[config.mk]
export PLATFORM = asap7
export DESIGN_NAME = multicycle_adder_subtractor
export DESIGN_NICKNAME = d
export VERILOG_FILES = /design/src/rtl/multicycle_adder_subtractor.sv
export SDC_FILE = /design/constraint.sdc
export NUM_CORES = 1
export LEC_CHECK = 0
export BUFFER_PORTS_ARGS = -buffer_cell BUFx2_ASAP7_75t_R
export CAP_MARGIN = 10
export CORE_ASPECT_RATIO = 0.7
export CORE_UTILIZATION = 62
export CORNER = TC
export DETAILED_ROUTE_END_ITERATION = 7
export PLACE_DENSITY = 0.89
export SYNTH_ARGS = -nofsm -noshare
export SYNTH_HDL_FRONTEND = slang
export SYNTH_SLANG_ARGS = --single-unit
[constraint.sdc]
# times in ps, capacitances in fF
create_clock -name clk -period 650 [get_ports clk]
set_input_delay 65 -clock clk [delete_from_list [all_inputs] [get_ports clk]]
set_output_delay 65 -clock clk [all_outputs]
set_load 2 [all_outputs]
[src/rtl/multicycle_adder_subtractor.sv]
`default_nettype none
// +----------------------------------------------------------------------------+
// | multicycle_adder_subtractor: LSB-first chunked add/sub, CHUNK bits/cycle,  |
// | start/busy/done handshake. Optional ovf/zero flags under ADDSUB_FLAGS_EN.  |
// | Revision: 1.0                                                              |
// +----------------------------------------------------------------------------+
module multicycle_adder_subtractor #(
  parameter int WIDTH = 8,
  parameter int CHUNK = 1
) (
  input  logic             clk,
  input  logic             rst_n,
  input  logic             start,
  input  logic             M,
  input  logic [WIDTH-1:0] A,
  input  logic [WIDTH-1:0] B,
  input  logic             Te,
  output logic             busy,
  output logic             done,
  output logic [WIDTH-1:0] S,
  output logic             Ts,
  output logic             ovf,
  output logic             zero
);

  localparam int c_NUM_CHUNKS = WIDTH / CHUNK;
  localparam int c_CNT_W      = (c_NUM_CHUNKS > 1) ? $clog2(c_NUM_CHUNKS) : 1;
  localparam logic [c_CNT_W-1:0] c_LAST = c_CNT_W'(c_NUM_CHUNKS - 1);

  generate
    if ((WIDTH < 2) || ((WIDTH % CHUNK) != 0)) begin : g_param_check
      $error("multicycle_adder_subtractor: WIDTH must be >= 2 and a multiple of CHUNK");
    end
  endgenerate

  typedef enum logic [0:0] {
    IDLE = 1'b0,
    RUN  = 1'b1
  } state_t;

  state_t               r_state;
  state_t               w_state_next;
  logic [c_CNT_W-1:0]   r_cnt;
  logic [WIDTH-1:0]     r_a;
  logic [WIDTH-1:0]     r_b;
  logic                 r_m;
  logic                 r_t;
  logic [WIDTH-1:0]     r_s;
  logic                 r_ts;
  logic                 r_done;
  logic                 w_accept;
  logic                 w_last;
  logic [CHUNK-1:0]     w_a_chunk;
  logic [CHUNK-1:0]     w_b_chunk;
  logic [CHUNK-1:0]     w_sum;
  logic                 w_cout;
  logic [WIDTH-1:0]     w_s_next;
`ifdef ADDSUB_FLAGS_EN
  logic                 w_cin_msb;
`endif

  assign w_accept = (r_state == IDLE) && start;
  assign w_last   = (r_state == RUN) && (r_cnt == c_LAST);

  always_ff @(posedge clk or negedge rst_n) begin
    if (!rst_n) r_state <= IDLE;
    else        r_state <= w_state_next;
  end

  always_comb begin
    w_state_next = r_state;
    case (r_state)
      IDLE:    if (start)  w_state_next = RUN;
      RUN:     if (w_last) w_state_next = IDLE;
      default: w_state_next = IDLE;
    endcase
  end

  // Pick out the operand bits belonging to the chunk currently being processed.
  always_comb begin
    w_a_chunk = '0;
    w_b_chunk = '0;
    for (int i = 0; i < WIDTH; i++) begin
      if (c_CNT_W'(i / CHUNK) == r_cnt) begin
        w_a_chunk[i % CHUNK] = r_a[i];
        w_b_chunk[i % CHUNK] = r_b[i];
      end
    end
  end

  always_comb begin
    logic v_t;
    v_t   = r_t;
    w_sum = '0;
`ifdef ADDSUB_FLAGS_EN
    w_cin_msb = 1'b0;
`endif
    for (int j = 0; j < CHUNK; j++) begin
`ifdef ADDSUB_FLAGS_EN
      if (j == CHUNK - 1) w_cin_msb = v_t;
`endif
      w_sum[j] = w_a_chunk[j] ^ w_b_chunk[j] ^ v_t;
      if (r_m) v_t = (~w_a_chunk[j] & w_b_chunk[j]) | (~w_a_chunk[j] & v_t) | (w_b_chunk[j] & v_t);
      else     v_t = (w_a_chunk[j] & w_b_chunk[j]) | (w_a_chunk[j] & v_t) | (w_b_chunk[j] & v_t);
    end
    w_cout = v_t;
  end

  always_comb begin
    w_s_next = r_s;
    for (int i = 0; i < WIDTH; i++) begin
      if (c_CNT_W'(i / CHUNK) == r_cnt) w_s_next[i] = w_sum[i % CHUNK];
    end
  end

  always_ff @(posedge clk or negedge rst_n) begin
    if (!rst_n) begin
      r_cnt  <= '0;
      r_a    <= '0;
      r_b    <= '0;
      r_m    <= 1'b0;
      r_t    <= 1'b0;
      r_s    <= '0;
      r_ts   <= 1'b0;
      r_done <= 1'b0;
    end else begin
      r_done <= 1'b0;
      if (w_accept) begin
        r_a   <= A;
        r_b   <= B;
        r_m   <= M;
        r_t   <= Te;
        r_cnt <= '0;
        r_s   <= '0;
        r_ts  <= 1'b0;
      end else if (r_state == RUN) begin
        r_s   <= w_s_next;
        r_t   <= w_cout;
        r_cnt <= r_cnt + c_CNT_W'(1);
        if (w_last) begin
          r_ts   <= w_cout;
          r_done <= 1'b1;
        end
      end
    end
  end

`ifdef ADDSUB_FLAGS_EN
  logic r_ovf;
  logic r_zero;

  // Overflow is carry/borrow into the MSB XOR out of it, valid for both modes.
  always_ff @(posedge clk or negedge rst_n) begin
    if (!rst_n) begin
      r_ovf  <= 1'b0;
      r_zero <= 1'b0;
    end else if (w_accept) begin
      r_ovf  <= 1'b0;
      r_zero <= 1'b0;
    end else if (w_last) begin
      r_ovf  <= w_cin_msb ^ w_cout;
      r_zero <= (w_s_next == '0);
    end
  end

  assign ovf  = r_ovf;
  assign zero = r_zero;
`else
  assign ovf  = 1'b0;
  assign zero = 1'b0;
`endif

  assign busy = (r_state == RUN);
  assign done = r_done;
  assign S    = r_s;
  assign Ts   = r_ts;

endmodule
`default_nettype wire

* Word-level counts from Yosys, hierarchy flattened
Index checks and enable logic that the tools add are counted.
Storage, ports and cells: memory bits (writable) 0, output and inout bits 13, bits of input ports 21, flip-flop bits (word level) 32, word-level logic and storage cells 100, ROM bits 0, bits in latches 0, memories 0
Operators by class: shifts and indexed selects 0, mux-type cells 40, order comparisons 0, divide/modulo/power cells 0, $mul 0, reduce and logical (&&, ||, !) cells 22, $add $sub $neg 1, equal/unequal tests 8, bitwise operators 13
Operators by type and width (count):
- $mux 1 | 35
- $reduce_bool 2->1 | 10
- $reduce_and 2->1 | 9
- $mux 8 | 2
- $eq 3x3->1 const A | 4
- $eq 2x3->1 const A | 2
- $mux 3 | 2
- $and 1x1->1 | 5
- $or 1x1->1 | 4
- $add 3x1->3 const B | 1
- $eq 1x3->1 const A | 1
- $eq 3x3->1 const B | 1
- $logic_not 3->1 | 1
- $logic_and 1x1->1 | 2
- $not 1->1 | 2
- $pmux 1 s2 | 1
- $xor 1x1->1 | 2

* Longest topological paths before layout
Gate-level depths: netlist of the first run.
depth after elaboration 17, depth in mapped cells 8, depth with buffers taken out 6

* Worst setup path after synthesis of the first run
OpenSTA, ideal clock, no wires.
path kind reg2reg, start register r_cnt[2], end register r_s[3] (netlist: S[3]), path buffers 1, setup slack 365.4 ps, arrival 257.5 ps, stages on the path, launching flop included 8, clock period less this slack 284.6 ps, data required time 622.9 ps, cell sequence DFFASRHQNx1 > INVx2 > AND4x1 > AOI221x1 > AO21x1 > BUFx3 > AND5x1 > NOR3x1
Between the ends: longest elaborated chain between the ends 14, elaborated cells between the ends (all ways) 31, classes of those cells 7 x eq/ne; 19 x mux; 2 x bitwise; 3 x reduce/logical
Ends and longest elaborated chain:
- start, declared | line 43 | logic [c_CNT_W-1:0] r_cnt;
- start signal, assigned | line 139 | r_cnt <= r_cnt + c_CNT_W'(1);
- $logic_not 3->1 | line 84 | if (c_CNT_W'(i / CHUNK) == r_cnt) begin
- $mux 1 (8 in a row) | line 84
- $xor 1x1->1 (2 in a row) | line 102 | w_sum[j] = w_a_chunk[j] ^ w_b_chunk[j] ^ v_t;
- $mux 1 | line 112 | if (c_CNT_W'(i / CHUNK) == r_cnt) w_s_next[i] = w_sum[i % CHUNK];
- $mux 8 | line 136 | end else if (r_state == RUN) begin
- $mux 8 | line 128 | if (w_accept) begin
- end signal, assigned | line 137 | r_s <= w_s_next;
- end, declared | line 48 | logic [WIDTH-1:0] r_s;
Parallel ways exist; a longest one is shown, timed or not. The select of a mux whose other input is x is not followed. A chain may end at the register's enable or synchronous reset.

* Worst setup path in the final report of the first run
start register r_state (netlist: busy), end output busy
RTL lines:
- start, declared | line 41 | state_t r_state;
- start signal, assigned | line 67 | else r_state <= w_state_next;
- end, declared | line 18 | output logic busy,
No word-level cell between the ends.

==> results of run 1 <==
-- layer usage --
| layer | vias up | routed length (um) |
|---|---|---|
| M1 | 800 | - |
| M6 | 0 | 0 |
| M3 | 156 | 236 |
| M4 | 27 | 68 |
| M7 | - | 0 |
| M2 | 1109 | 182 |
| M5 | 0 | 15 |
-- cell families (layout without fill, tap and decap cells) --
logic type | Yosys count | in the layout | share of synthesized area, %
compound gates | 51 | 51 | 20.8
xor+xnor | 1 | 1 | 0.559
buf+inv | 40 | 65 | 9.04
flops | 32 | 32 | 42.3
other cells | 2 | 34 | 0.305
simple gates | 83 | 83 | 27.1
-- cells in the mapped netlist, types with 2 or more instances --
cell,count,area (um^2)
NOR3x1,2,0.321
AO221x1,7,1.02
OA21x2,3,0.306
OR2x2,2,0.175
NAND2x2,3,0.437
AOI211x1,2,0.350
NAND2x1,6,0.525
OR4x1,2,0.204
AO31x2,2,0.467
BUFx2,7,0.510
AO21x1,24,2.10
BUFx3,2,0.175
INVx2,3,0.175
AND2x2,10,0.875
OA211x2,4,0.467
BUFx6f,5,0.729
AND4x1,9,0.919
OR3x1,11,0.962
AND3x1,23,2.01
OAI21x1,7,0.816
INVx1,23,1.01
NOR2x1,14,1.22
DFFASRHQNx1,32,12.1
-- cell type report --
class                   count  area [um^2]
flip-flops and latches     32         12.1
tie cells                  34         1.49
fillers                   251         10.7
multi-input cells         135         13.9
clock buffers               8        0.948
inverters                  26         1.18
repair buffers             31         2.26
well taps                  40         1.17
-- metrics by stage --
stage          power [mW]  setup slack (ps)  area [um^2]  cells  hold slack (ps)
2_1_floorplan       0.328               365         30.1    241             43.8
3_3_place_gp        0.339               294         32.1    298             69.6
3_5_place_dp        0.342               288         32.1    298             70.0
4_1_cts             0.386               270         33.1    306             26.8
5_1_grt             0.402               259         33.1    306             21.9
6_report            0.388               269         33.1    306             27.1
-- state kept, by name (all words and copies together) (netlist names) --
signal,count
Ts,1
r_m,1
r_t,1
done,1
r_cnt,3
busy,1
S,8
r_b,8
r_a,8
-- report_power, final --
group | total, mW | leakage [nW] | internal, mW | switching, mW
Combinational | 0.210 | 14.5 | 0.101 | 0.109
Sequential | 0.132 | 5.43 | 0.0957 | 0.0364
Clock | 0.0455 | 1.19 | 0.0257 | 0.0197
Total | 0.388 | 21.1 | 0.222 | 0.166
-- final timing paths --
path                           to  startpoint  slack, ps  cells past startpoint
min reg2reg                r_a[3]      r_a[3]         69                      2
max in group asynchronous  r_b[2]       rst_n        587                      1
max reg2reg                  S[6]    r_cnt[1]        279                      6
min                        r_b[3]        B[3]         27                      2
max                          busy        busy        269                      2
min in group asynchronous      Ts       rst_n         33                      1
-- worst reg2reg max path: stages, from the launching register on --
cell and delay, ps:
DFFASRHQNx1 121, INVx1 49, AND3x1 33, OA21x2 27
OR3x1 59, NAND2x2 36, AO221x1 30
==> results.cfg, run 1 <==
[worst_setup_path]
path_class = register to output pin
critical_path_arrival_ps = 316
crit_fanout = 23
worstPathRequired_ps = 585
crit_family = flip-flops
worst_setup_path_start_kind = register
slowest_delay_ps = 148
path_buf_inv = 2
worstPathCellList = INVx1, BUFx2
critPathSlowestCell = DFFASRHQNx1
endpoint_kind = output pin

[timing]
final-setup-viol-count = 0
drv_slew = 0
maxSlewHeadroom_pct = 36.5
max_freq_ghz = 2.63
worstMarginPinSlew_ps = 203
finalHoldViolCount = 0
tns_ps = 0
min_period_ps = 381
timing.final.crit_share_pct = 58.5
skew_ps = 5.21
rsz0062_at_grt = false

[hold_path]
min_path_type = primary input to register

[clocking]
cts_made_buffers = 5
clkTransAtPathRegs_ps = 31
clk_latency_ps = 53
clkSinkCount = 32
cts.path.max_buffers = 2
clock-root-buffer = BUFx2
postCtsHoldBufs = 0
postCtsSetupRepairBufs = 0
cts_resized = 0
cts.htree.levels = 2
tritoncts = done

[global_route]
grt_remaining_overflow = 0
use_m3_pct = 15.4
grt_busiest_layer = M2
m4_usage_pct = 4.28
grt_pass1_wl_um = 827
grt_start_max_net_pins = 33
first_global_vias = 1882
gr-usage-m2_pct = 19.7
grt.total_usage_pct = 8.44

[yosys]
synthFlopType = DFFASRHQNx1
syn_area_um2 = 28.7
yosys_register_bits = 32
synth_area_per_cell_um2 = 0.137
syn_inst = 209
ys_seq_area_share_pct = 42.3
synth-async-reset-ratio_pct = 100
yosys_warnings = 1
synth.distinct_cells = 29

[job]
max_cap_violations = 0

[placement]
hpwl_um = 367
numPortBuffers = 31
place.gp.congestion = 0.551

[power]
ir_drop_uv = 3550
power.leakage_nw = 21.1
powerDensity_nw_per_um2 = 11700

[floorplan]
pin_count = 34
rows = 20
die_y_um = 7.69
start_util_pct = 65.6
core_um2 = 43.7
die_w_um = 10.1
die_area_um2 = 78.0

[final_layout]
layout_common_cells = BUFx2 (36), DFFASRHQNx1 (32), TIEHIx1 (32)
fin_nets = 286
area_growth_pct = 15.2
diodes = 0
utilization_pct = 75.6
final_common_cell = BUFx2
drive_above_1_share_pct = 25.6

[route]
detail-route-antenna-nets = 0
vias_per_cell = 6.84
wl_per_cell_um = 1.64
num_vias = 2092
dr.pass1.iters = 3
drc = 0
drtIter0Drc = 79
wirelength_um = 502

[status]
outcome = finished, final reports clean
No activity file was read; power rests on OpenSTA's default activity.
==> run 2, diff against run 1 <==
--- a/config.mk
+++ b/config.mk
@@ -8,10 +8,10 @@
 export BUFFER_PORTS_ARGS = -buffer_cell BUFx2_ASAP7_75t_R
 export CAP_MARGIN = 10
 export CORE_ASPECT_RATIO = 0.7
-export CORE_UTILIZATION = 62
+export CORE_UTILIZATION = 57
 export CORNER = TC
 export DETAILED_ROUTE_END_ITERATION = 7
-export PLACE_DENSITY = 0.89
+export PLACE_DENSITY = 0.83
 export SYNTH_ARGS = -nofsm -noshare
 export SYNTH_HDL_FRONTEND = slang
 export SYNTH_SLANG_ARGS = --single-unit
==> constraint.sdc (replaced) <==
# times in ps, capacitances in fF
create_clock -name clk -period 365 [get_ports clk]
set_input_delay 36.5 -clock clk [delete_from_list [all_inputs] [get_ports clk]]
set_output_delay 36.5 -clock clk [all_outputs]
set_load 2 [all_outputs]
==> run 2 against run 1 <==
  * First-iteration DRC count decreased by 28%
  * Clock skew decreased by 0.53 ps
  * Largest power group unchanged
  * Clock power increased by 38%
  * Non-clock buffer count increased by 15
  * Wire length increased by 7.2%
  * Worst setup slack got worse by 240 ps
  * Critical endpoint is now S[1]
  * Combinational power increased by 100%
  * Sequential share of layout area decreased by 1.0 points
  * Largest cell class unchanged
  * Cell count increased by 5.2%
  * Cell area increased by 2.9%
==> results.cfg, run 2 (same netlist as run 1, synthesis figures left out) <==
[placement]
hpwl_um = 403
place.gp.congestion = 0.534
numPortBuffers = 31

[final_layout]
fin_nets = 301
diodes = 0
layout_common_cells = BUFx2 (45), DFFASRHQNx1 (32), TIEHIx1 (32)
drive_above_1_share_pct = 29.3
final_common_cell = BUFx2
area_growth_pct = 18.5
fillers = 268

[timing]
rsz0062_at_grt = false
holdWs_ps = 1.62
min_period_ps = 336
max_freq_ghz = 2.97
drv_slew = 0
skew_ps = 4.69
maxSlewHeadroom_pct = 55.9
timing.final.crit_share_pct = 92.1
worstMarginPinSlew_ps = 141
tns_ps = 0
final-setup-viol-count = 0
finalHoldViolCount = 0

[clocking]
postCtsHoldBufs = 1
cts_made_buffers = 5
cts.path.max_buffers = 2
cts.htree.levels = 2
clkTransAtPathRegs_ps = 30
tritoncts = done
clkSinkCount = 32
cts_resized = 0
postCtsSetupRepairBufs = 0
clk_latency_ps = 52
clock-root-buffer = BUFx2

[worst_setup_path]
slowest_delay_ps = 89
crit_start = r_cnt[1]
crit_family = simple AND/OR/NAND/NOR gates
worstPathRequired_ps = 400
endpoint_kind = register
critPathSlowestCell = DFFASRHQNx1
critical_path_arrival_ps = 371
worstPathCellList = BUFx3, OR3x1, OA211x2, AO31x2, NAND2x2, AND4x1, AO221x1
path_class = register to register
crit_fanout = 10
path_buf_inv = 1
reg2reg_from = r_cnt[1]
worst_setup_path_start_kind = register

[route]
detail-route-antenna-nets = 0
dr.pass1.iters = 4
num_vias = 2172
wirelength_um = 538
drc = 0
drtIter0Drc = 57
wl_per_cell_um = 1.67
vias_per_cell = 6.75

[power]
ir_drop_uv = 6740
powerDensity_nw_per_um2 = 20300
total_power_mw = 0.691
power.leakage_nw = 22.0

[floorplan]
die_area_um2 = 83.2
rows = 21
die_w_um = 10.5
core_um2 = 47.8
pin_count = 34
die_y_um = 7.94
start_util_pct = 60.1

[hold_path]
min_from = A[6]
min_path_type = primary input to register

[job]
max_cap_violations = 0

[global_route]
first_global_vias = 1996
grt_remaining_overflow = 0
grt.total_usage_pct = 8.43
grt_pass1_wl_um = 880
grt_start_max_net_pins = 33

[status]
outcome = finished, final reports clean
-- run 2: cell count changes in the layout (fill, tap and decap cells not counted), sizes merged --
cell and delta:
BUF +14
-- run 2: where the power goes --
group          leakage (nW)  internal [mW]  total (mW)  switching (mW)
sequential             5.43          0.170       0.206          0.0359
clock                 0.716         0.0280      0.0629          0.0348
combinational          15.9          0.191       0.421           0.231
total                  22.0          0.389       0.691           0.301
-- run 2: final timing paths --
path                                to  slack (ps)  depth (start not counted)
worst max-delay path              S[1]          29                          7
max in group asynchronous       r_a[3]         328                          1
min in group asynchronous       r_b[0]           2                          1
worst min register to register  r_a[1]          69                          2
worst max register to register    S[1]          29                          7
worst min-delay path            r_a[6]           2                          2
-- run 2: area by class of cell --
| cell class | instances | area [um^2] | share of cell area (%) |
|---|---|---|---|
| Clock buffer | 7 | 0.642 | 1.89 |
| Tie cell | 34 | 1.49 | 4.37 |
| Inverter | 26 | 1.18 | 3.47 |
| Sequential cell | 32 | 12.1 | 35.7 |
| Multi-Input combinational cell | 135 | 13.9 | 40.8 |
| Tap cell | 42 | 1.22 | 3.60 |
| Timing Repair Buffer | 46 | 3.46 | 10.2 |
-- run 2: per-layer routing --
metal	wire length, um	up-vias	track usage, %
M6	0	0	0
M2	202	1163	18.8
M3	257	157	16.8
M4	60	23	3.06
M7	0	-	0
M5	18	0	2.76
M1	-	829	-
-- run 2: through the flow --
step,setup WS (ps),utilization (%),instances,area [um^2]
detailed placement,35.6,68.7,307,32.8
CTS,30.4,70.1,315,33.5
global route,18.4,71.2,322,34.0
floorplan,80.4,-,241,30.1
global placement,41.7,68.7,307,32.8
finish,28.7,71.2,322,34.0
